[config.mk]
export PLATFORM = asap7
export DESIGN_NAME = irda_sir_transmitter
export DESIGN_NICKNAME = d
export VERILOG_FILES = /design/src/rtl/irda_sir_transmitter.sv
export SDC_FILE = /design/constraint.sdc
export NUM_CORES = 1
export LEC_CHECK = 0
export BUFFER_PORTS_ARGS = -buffer_cell BUFx4_ASAP7_75t_R
export CORE_ASPECT_RATIO = 1.5
export CORE_MARGIN = 1
export CORE_UTILIZATION = 50
export CORNER = WC
export CTS_CLUSTER_SIZE = 25
export DETAILED_ROUTE_END_ITERATION = 8
export PLACE_DENSITY = 0.7
export SLEW_MARGIN = 0
export SYNTH_ARGS = -nofsm -noshare
export SYNTH_HDL_FRONTEND = slang
export SYNTH_SLANG_ARGS = --single-unit
[constraint.sdc]
# times in ps, capacitances in fF
create_clock -name clk -period 480 [get_ports clk]
set_input_delay 24 -clock clk [delete_from_list [all_inputs] [get_ports clk]]
set_output_delay 24 -clock clk [all_outputs]
set_load 0.5 [all_outputs]
[src/rtl/irda_sir_transmitter.sv]
// IrDA SIR transmitter: serialises one async frame (start, data LSB-first, stop)
// with RZI encoding, where every 0 bit is a short high pulse at the start of its period.
module irda_sir_transmitter #(
  parameter int BIT_CYCLES   = 5208,
  parameter int PULSE_CYCLES = 977,
  parameter int DATA_BITS    = 8
) (
  input  logic                 clk,
  input  logic                 rst,
  input  logic                 rst_transmitter,
  input  logic                 ena_trans,
  input  logic                 start_trans,
  input  logic [DATA_BITS-1:0] tx_data,
  output logic                 ir_tx,
  output logic                 busy,
  output logic                 trans_done
);

  localparam int CW = (BIT_CYCLES > 1) ? $clog2(BIT_CYCLES) : 1;
  localparam int BW = (DATA_BITS > 1) ? $clog2(DATA_BITS) : 1;

  typedef enum logic [2:0] {IDLE, START, DATA, STOP, DONE} state_t;

  state_t               state;
  logic [CW-1:0]        cyc_cnt;
  logic [BW-1:0]        bit_cnt;
  logic [DATA_BITS-1:0] shift;

  logic [CW-1:0]        cyc_nxt;
  logic [DATA_BITS-1:0] shift_nxt;
  logic                 wrap;
  logic                 in_pulse_nxt;

  assign cyc_nxt      = cyc_cnt + CW'(1);
  assign shift_nxt    = shift >> 1;
  assign wrap         = (cyc_cnt == CW'(BIT_CYCLES - 1));
  assign in_pulse_nxt = (cyc_nxt < CW'(PULSE_CYCLES));

  // ir_tx is registered, so each branch loads the value the *next* cycle needs:
  // that cycle's bit and counter position decide whether the pulse is on.
  always_ff @(posedge clk or negedge rst) begin
    if (!rst) begin
      state      <= IDLE;
      cyc_cnt    <= '0;
      bit_cnt    <= '0;
      shift      <= '0;
      ir_tx      <= 1'b0;
      busy       <= 1'b0;
      trans_done <= 1'b0;
    end else if (rst_transmitter) begin
      state      <= IDLE;
      cyc_cnt    <= '0;
      bit_cnt    <= '0;
      shift      <= '0;
      ir_tx      <= 1'b0;
      busy       <= 1'b0;
      trans_done <= 1'b0;
    end else begin
      // NOTE: non-blocking assignments throughout, so every branch reads the
      // pre-edge values of state, counters and shift register.
      case (state)
        IDLE: begin
          trans_done <= 1'b0;
          ir_tx      <= 1'b0;
          if (ena_trans && start_trans) begin
            state   <= START;
            shift   <= tx_data;
            cyc_cnt <= '0;
            bit_cnt <= '0;
            busy    <= 1'b1;
            ir_tx   <= 1'b1;
          end
        end

        START, DATA, STOP: begin
          if (!ena_trans) begin
            state   <= IDLE;
            cyc_cnt <= '0;
            bit_cnt <= '0;
            busy    <= 1'b0;
            ir_tx   <= 1'b0;
          end else if (!wrap) begin
            cyc_cnt <= cyc_nxt;
            unique case (state)
              START:   ir_tx <= in_pulse_nxt;
              DATA:    ir_tx <= in_pulse_nxt && !shift[0];
              default: ir_tx <= 1'b0;
            endcase
          end else begin
            cyc_cnt <= '0;
            unique case (state)
              START: begin
                state   <= DATA;
                bit_cnt <= '0;
                ir_tx   <= !shift[0];
              end
              DATA: begin
                shift <= shift_nxt;
                if (bit_cnt == BW'(DATA_BITS - 1)) begin
                  state <= STOP;
                  ir_tx <= 1'b0;
                end else begin
                  bit_cnt <= bit_cnt + BW'(1);
                  ir_tx   <= !shift_nxt[0];
                end
              end
              default: begin
                state      <= DONE;
                trans_done <= 1'b1;
                ir_tx      <= 1'b0;
              end
            endcase
          end
        end

        DONE: begin
          state      <= IDLE;
          busy       <= 1'b0;
          trans_done <= 1'b0;
          ir_tx      <= 1'b0;
        end

        default: begin
          state      <= IDLE;
          busy       <= 1'b0;
          trans_done <= 1'b0;
          ir_tx      <= 1'b0;
        end
      endcase
    end
  end

endmodule

* Word level (Yosys, flattened, before mapping)
Index checks and enable logic that the tools add are counted.
** Storage, ports and cells
- Bits of input ports :: 13
- Output and inout port bits :: 3
- Word-level logic and storage cells :: 81
- Flip-flop bits (word level) :: 30
** Operators by class
- Reductions and logical operators :: 14
- Equal/unequal tests :: 15
- Magnitude comparators :: 1
- Add/sub/neg operators :: 2
- Mux-type cells :: 42
** Operators with widths (number)
- $mux 13 :: 4
- $mux 8 :: 5
- $mux 3 :: 10
- $pmux 13 s2 :: 1
- $pmux 3 s2 :: 4
- $ne 3x3->1 const B :: 6
- $pmux 8 s2 :: 1
- $ne 5x5->1 const B :: 3
- $add 13x1->13 const B :: 1
- $eq 13x13->1 const B :: 1
- $lt 13x10->1 const B :: 1
- $mux 1 :: 13
- $reduce_and 5->1 :: 2
- $pmux 1 s2 :: 4
- $eq 3x2->1 const B :: 2
- $reduce_and 3->1 :: 2
- $ne 4x4->1 const B :: 1
- $reduce_and 2->1 :: 2
- $add 3x1->3 const B :: 1
- $eq 3x1->1 const B :: 1
- $eq 3x3->1 const B :: 1
- $logic_not 3->1 :: 1
- $reduce_bool 3->1 :: 1
- $reduce_or 3->1 :: 1
- other kinds (3) :: 5

* Depth between registers and ports, before layout
Gate-level depths: netlist of run 1.
- Depth after elaboration :: 8
- Gate-level depth with buffers :: 7
- Depth with buffers taken out :: 5

* Worst setup path before layout of run 1
No wires, ideal clock.
- Path type :: register to register
- Start point :: register cyc_cnt[7]
- End point :: register cyc_cnt[1]
- Setup time :: 10.9 ps
- Arrival :: 417.0 ps
- Required time :: 469.1 ps
- Stages on the path, launching flop included :: 8
- Path buffers :: 2
- Slack :: 52.1 ps
- Period minus slack after synthesis :: 427.9 ps
- Cell sequence :: DFFASRHQNx1 NAND2x1 OR5x1 OR4x1 BUFx6f AO32x1 AO32x1 BUFx3
** Between the ends
- Longest elaborated chain between the ends :: 5
** Ends and longest elaborated chain
- from (decl) :: line 25 : logic [CW-1:0] cyc_cnt;
- from (signal assigned) :: line 83 : cyc_cnt <= cyc_nxt;
- $eq 13x13->1 :: line 36 : assign wrap = (cyc_cnt == CW'(BIT_CYCLES - 1));
- $mux 13 :: line 82 : end else if (!wrap) begin
- $mux 13 :: line 76 : if (!ena_trans) begin
- $pmux 13 s2 :: line 61 : case (state)
- $mux 13 :: line 50 : end else if (rst_transmitter) begin
Every way passes these cells.
A chain may end at the register's enable or synchronous reset.

* Worst setup path in the final report of run 1
- Start point :: register cyc_cnt[2]
- End point :: register ir_tx
** Between the ends
- Longest elaborated chain between the ends :: 8
- Elaborated cells between the ends (all ways) :: 9
- Classes of those cells :: add/sub (1); order compare (1); eq/ne (1); mux (5); reduce/logical (1)
** Ends and longest elaborated chain
- $add 13x1->13 :: line 34 : assign cyc_nxt = cyc_cnt + CW'(1);
- $lt 13x10->1 :: line 37 : assign in_pulse_nxt = (cyc_nxt < CW'(PULSE_CYCLES));
- $logic_and 1x1->1 :: line 86 : DATA: ir_tx <= in_pulse_nxt && !shift[0];
- $pmux 1 s2 :: line 84 : unique case (state)
- $mux 1 (*) :: line 82
- $mux 1 (*) :: line 76
- $pmux 1 s2 (*) :: line 61
- $mux 1 (*) :: line 50
- to (signal assigned) :: line 85 : START: ir_tx <= in_pulse_nxt;
- to (signal assigned) :: line 86
- to (signal assigned) :: line 95 : ir_tx <= !shift[0];
- to (decl) :: line 14 : output logic ir_tx,
Mark *: on every way between the ends. The rest lies on a longest branch, timed or not.

==> results by group, run 1 <==
Worst setup path
  • R2r endpoint: ir_tx
  • Worst setup path category: reg2reg
  • Reg2reg start: cyc_cnt[2]
  • Crit Path Max Fanout: 5
  • Worst R2R Setup Slack: between 15 and 20 ps
  • Reg2reg path depth: 6
  • Critical path arrival: around 510 ps
  • CP Capture Type: register
  • Worst endpoint required time: around 530 ps
  • Worst Setup Start Kind: register

Power
  • Power Dens Cells: around 3400 nW/um2
  • Design Power: roughly 0.00012 W
  • Sequential power share: 0.355
  • Net load switching power: 0.0000416 W
  • P_leak: around 370 nW
  • Worst VDD drop: between 0.7 and 0.8 mV
  • Power share of the combinational group: 0.301
  • Net Sw Frac: 0.342
  • P_int: 0.0000795 W
  • Clock power share: 0.344

Clock tree
  • Clock Latency Late Sink: between 70 and 80 ps
  • Total CTS buffers: 5
  • Clock sink count: 30
  • H-tree depth: 2
  • Clk slew on worst S/H paths: ~47 ps
  • Clock root buffer master: BUFx2
  • CTS tree: done
  • Post-CTS Resized: 0
  • Clock Tree Buf Depth: 2

GRT
  • Largest net degree at the start of global routing: 31
  • Number of global-route vias before repair: approximately 2100
  • Total global-route track usage: 0.0811
  • First-pass GRT wire length: approximately 1000 um
  • Grt total ovfl: 0

Logic synthesis
  • Avg Cell Area, Syn: between 0.1 and 0.15 um2
  • Dominant synthesized flop cell: DFFASRHQNx1
  • Async SR Flop Fraction: 1.00
  • Top cell type's share of synthesized area: 0.376
  • Synth cell types: 42
  • Mapped Area: 30.2 um2
  • Yosys reg bits: 30
  • Most common cell in the netlist: INVx1
  • Cell count after synthesis: roughly 220
  • Synth area leaders: DFFASRHQNx1 (38%), OR3x1 (5.2%), AO32x1 (5.0%)
  • Seq/Total Area, Yosys: 0.376
  • Area leader, netlist: DFFASRHQNx1
  • Synthesis Warnings: 1
  • Top cells by count, synth: INVx1 (34), DFFASRHQNx1 (30), OR3x1 (18)

Routing
  • Routed vias/inst: about 6.5
  • Wire length per cell: approximately 1.8 um
  • Vias: approximately 2300
  • Iteration-0 DRC Markers: 29
  • Number of remaining DRC errors: 0
  • Pre-antenna DRT Iters: 4
  • Post-Route WL: between 600 and 700 um
  • Antenna viol nets, final: 0

Timing
  • Final hold vios: 0
  • Tcrit/Tclk final: 0.959
  • Final Skew: between 7 and 8 ps
  • Final slew viol count: 0
  • Max Freq: 2170 MHz
  • Post-layout min period: between 400 and 500 ps
  • Aggregate negative setup slack: 0 ps
  • RSZ-0062 raised after global routing: false
  • Slew @ Worst Pin: a little over 200 ps
  • Slew headroom: 0.364
  • Setup violations, final: 0

Min path
  • Worst min path class: in2reg
  • WHS Endpoint: shift[3]
  • Hold path start: tx_data[3]
  • WHS Path Cells: 4

Placed design
  • GP Congestion: 0.532
  • HPWL after detailed placement: about 460 um
  • IO buf count: 15

Layout
  • # diodes: 0
  • Area Overhead vs Synth: 19.5%
  • Layout cell share with drive strength beyond 1: 0.329
  • Final #Nets: about 300

Die
  • Die width: 8.35 um
  • Rows: 34
  • DIE AREA: 96.1 um2
  • Core area: about 58 um2
  • Die Y: between 10 and 15 um
  • # IOs: 16
  • Starting Density: 0.521

Run status
  • Status: finished clean

Flow run
  • Max-cap violations: 0
-- timing repair --
action,in CTS,in global routing
hold buffers,4,6
setup endpoints to repair,0,1
hold endpoints to repair,31,6
setup buffers,0,3
-- how the worst max path moves through the flow --
| stage | start | end | slack [ps] | cells after the start |
|---|---|---|---|---|
| 2_1_floorplan | cyc_cnt[7] | cyc_cnt[1] | 52 | 7 |
| 3_3_place_gp | cyc_cnt[0] | shift[4] | 37 | 5 |
| 3_5_place_dp | cyc_cnt[0] | shift[3] | 35 | 5 |
| 4_1_cts | cyc_cnt[0] | ir_tx | 15 | 6 |
| 5_1_grt | cyc_cnt[9] | ir_tx | 4 | 6 |
| 6_report | cyc_cnt[2] | ir_tx | 20 | 6 |
-- cell type report --
| cell class | instances | area (um2) |
|---|---|---|
| multi-input cells | 140 | 15.6 |
| flip-flops and latches | 30 | 11.4 |
| tie cells | 30 | 1.31 |
| clock buffers | 8 | 0.816 |
| well taps | 68 | 1.98 |
| fillers | 339 | 21.9 |
| inverters | 35 | 1.55 |
| repair buffers | 40 | 3.43 |
-- flip-flops by register name, summed over array words and instances (netlist names) --
register    cells
cyc_cnt        13
trans_done      1
shift           8
ir_tx           1
busy            1
bit_cnt         3
state           3
-- stage by stage --
stage | utilization | instances | area [um2] | hold WS, ps | setup slack [ps]
3_5_place_dp | 0.592 | 330 | 34.3 | 53.5 | 35.0
2_1_floorplan | - | 252 | 31.5 | -4.25 | 52.1
6_report | 0.622 | 351 | 36.1 | 5.98 | 19.8
4_1_cts | 0.611 | 342 | 35.4 | 0.534 | 15.0
5_1_grt | 0.622 | 351 | 36.1 | 1.27 | 4.30
3_3_place_gp | 0.592 | 330 | 34.3 | 53.4 | 37.4
-- worst max-delay path: stages, from the launching register on --
cell and delay (ps):
DFFASRHQNx1 130, OR3x1 82, OR5x1 89, OAI22x1 25
AO22x1 38, AO32x1 36, BUFx2 29
-- cell usage in the layout (no fill, tap or decap), drive strengths merged, types with 6 or more instances in the layout --
cell and n:
AO21 9, OA22 8, AND2 10, BUF 48, OR3 18, AO32 13, AND3 11, AND4 7
OAI21 9, INV 35, NAND2 6, DFFASRHQN 30, TIEHI 30
-- power by group through the flow --
stage / registers [W] / clock network (W) / logic [W]
after global placement: 0.0000444 / 0 / 0.0000345
final: 0.0000432 / 0.0000418 / 0.0000365
after global routing: 0.0000434 / 0.0000443 / 0.0000385
after detailed placement: 0.0000444 / 0 / 0.0000346
after floorplan: 0.0000438 / 0 / 0.0000287
after CTS: 0.0000433 / 0.0000427 / 0.0000352
-- cells by family after synthesis --
| kind of cell | share of synthesized area |
|---|---|
| AND/OR/NAND/NOR | 0.253 |
| AO/OA/AOI/OAI | 0.244 |
| buffers and inverters | 0.104 |
| flip-flops | 0.376 |
| XOR/XNOR | 0.0212 |
| other | 0.00145 |
-- metal layers --
metal | vias up | wire length, um | GRT usage
M7 | - | 0 | 0
M6 | 0 | 0 | 0
M5 | 0 | 12 | 0.0230
M4 | 11 | 43 | 0.0194
M3 | 114 | 355 | 0.184
M2 | 1259 | 205 | 0.165
M1 | 887 | - | -
Power figures use the tool's default switching activity.
==> inputs of run 2 (changes only) <==
--- a/config.mk
+++ b/config.mk
@@ -8,11 +8,10 @@
 export BUFFER_PORTS_ARGS = -buffer_cell BUFx4_ASAP7_75t_R
 export CORE_ASPECT_RATIO = 1.5
 export CORE_MARGIN = 1
-export CORE_UTILIZATION = 50
+export CORE_UTILIZATION = 45
 export CORNER = WC
 export CTS_CLUSTER_SIZE = 25
 export DETAILED_ROUTE_END_ITERATION = 8
-export PLACE_DENSITY = 0.7
 export SLEW_MARGIN = 0
 export SYNTH_ARGS = -nofsm -noshare
 export SYNTH_HDL_FRONTEND = slang
==> constraint.sdc (replaced) <==
# times in ps, capacitances in fF
create_clock -name clk -period 495 [get_ports clk]
set_input_delay 24.75 -clock clk [delete_from_list [all_inputs] [get_ports clk]]
set_output_delay 24.75 -clock clk [all_outputs]
set_load 0.5 [all_outputs]
==> results by group, run 2 (synthesis results as in run 1) <==
Run status
  • Status: finished clean

Die
  • Die width: about 8.7 um
  • # IOs: 16
  • Die Y: 12.0 um
  • Rows: 36
  • Starting Density: 0.468
  • Core area: around 65 um2
  • DIE AREA: 105 um2

Routing
  • Post-Route WL: ~650 um
  • Pre-antenna DRT Iters: 4
  • Iteration-0 DRC Markers: 32
  • Antenna viol nets, final: 0
  • Wire length per cell: between 1.5 and 2 um
  • Vias: between 2000 and 2500
  • Routed vias/inst: approximately 6.5
  • Number of remaining DRC errors: 0

Clock tree
  • Clock Tree Buf Depth: 2
  • Clock sink count: 30
  • Post-CTS setup buffer count: 0
  • Clock root buffer master: BUFx2
  • H-tree depth: 2
  • Total CTS buffers: 5
  • Clk slew on worst S/H paths: roughly 45 ps
  • Clock Latency Late Sink: 75 ps
  • Post-CTS Resized: 0
  • Hold Buf Count CTS: 4
  • CTS tree: done

Layout
  • # diodes: 0
  • Largest reg by FF count: cyc_cnt
  • Area Overhead vs Synth: 19.1%
  • Largest registers: cyc_cnt: 13 flops, shift: 8 flops
  • Most common cell after layout, fill and taps aside: INVx1
  • Layout cell share with drive strength beyond 1: 0.321
  • Most frequent cells in the layout: INVx1 (34), DFFASRHQNx1 (30), TIEHIx1 (30)
  • Final #Nets: approximately 300
  • Max FFs per register: 13
  • Final core occ: 0.557

Timing
  • Setup violations, final: 0
  • Post-layout min period: 474 ps
  • Final slew viol count: 0
  • Slew @ Worst Pin: about 200 ps
  • Final hold vios: 0
  • Tcrit/Tclk final: 0.957
  • Final Skew: about 6.5 ps
  • Aggregate negative setup slack: 0 ps
  • RSZ-0062 raised after global routing: false
  • Max Freq: about 2100 MHz
  • Slew headroom: 0.359

GRT
  • Grt peak-use layer: M3
  • Number of global-route vias before repair: 2134
  • First-pass GRT wire length: just over 1000 um
  • Total global-route track usage: 0.0772
  • M3 GRT Util: 0.189
  • Grt M4 use: 0.0129
  • Largest net degree at the start of global routing: 31
  • Routing usage on M2: 0.146
  • Grt total ovfl: 0

Worst setup path
  • Crit Path Max Fanout: 5
  • CP cell instances: BUFx2, OR4x2, OR5x1, OAI22x1, AO22x1, AO32x1, BUFx2
  • CP Capture Type: register
  • Worst Setup Start Kind: register
  • Critical path arrival: between 500 and 600 ps
  • Slowest cell on crit path: DFFASRHQNx1
  • Worst setup path category: reg2reg
  • Crit-path most repeated cell: BUFx2
  • Crit-path leading delay family: simple AND/OR/NAND/NOR gates
  • Worst endpoint required time: ~540 ps
  • Worst path max stage delay: roughly 110 ps
  • Buf/Inv on CP: 2

Power
  • Power Dens Cells: 3270 nW/um2
  • Design Power: approximately 0.00012 W
  • Worst VDD drop: about 0.88 mV
  • P_leak: ~360 nW

Placed design
  • IO buf count: 15
  • GP Congestion: about 0.54
  • HPWL after detailed placement: slightly below 500 um

Flow run
  • Max-cap violations: 0

Min path
  • Worst min path class: in2reg
-- run 2: changes by cell type in the layout (fill, tap and decap cells not counted) --
cell    before  now
BUFx2       30   27
BUFx6f       1    0
BUFx5        0    1
-- run 2: worst paths after layout --
path / cells past startpoint / start / slack, ps / endpoint
max: 7 / cyc_cnt[8] / 21 / ir_tx
min: 4 / tx_data[7] / 5 / shift[7]
min in group asynchronous: 3 / rst / 35 / cyc_cnt[4]
min reg2reg: 1 / trans_done / 86 / trans_done
max reg2reg: 7 / cyc_cnt[8] / 21 / ir_tx
max in group asynchronous: 3 / rst / 410 / ir_tx
-- run 2: final cells by class --
type,instances,area (um2)
tap,72,2.10
sequential,30,11.4
multi-input combinational,140,15.6
clock buffer,8,0.816
fill,357,28.6
timing repair buffer,37,3.18
tie,30,1.31
inverter,35,1.55
-- run 2: routing by layer --
metal	up-vias	part of all wire	wire length [um]
M7	-	0	0
M6	0	0	0
M5	0	0.022	14
M4	18	0.052	34
M3	115	0.59	381
M2	1267	0.34	218
M1	881	-	-
-- run 2: worst register-to-register path, stage by stage, from the launching register on --
cell	delay, ps
DFFASRHQNx1	107
BUFx2	49
OR4x2	79
OR5x1	87
OAI22x1	23
AO22x1	38
AO32x1	35
BUFx2	27
-- run 2: report_power, final --
group / internal [W] / switching, W / total, W
Combinational: 0.0000158 / 0.0000186 / 0.0000347
Clock: 0.0000215 / 0.0000192 / 0.0000407
Sequential: 0.0000393 / 0.00000274 / 0.0000421
Total: 0.0000766 / 0.0000406 / 0.000118
-- run 2: through the flow --
stage / area [um2] / hold WS [ps] / instances / setup WS, ps
3_5_place_dp: 34.6 / 55.7 / 336 / 43.8
2_1_floorplan: 31.5 / -3.50 / 252 / 67.1
5_1_grt: 36.0 / 0.615 / 352 / 11.2
3_3_place_gp: 34.6 / 54.8 / 336 / 47.3
4_1_cts: 35.7 / 0.852 / 348 / 21.3
6_report: 36.0 / 4.56 / 352 / 21.1
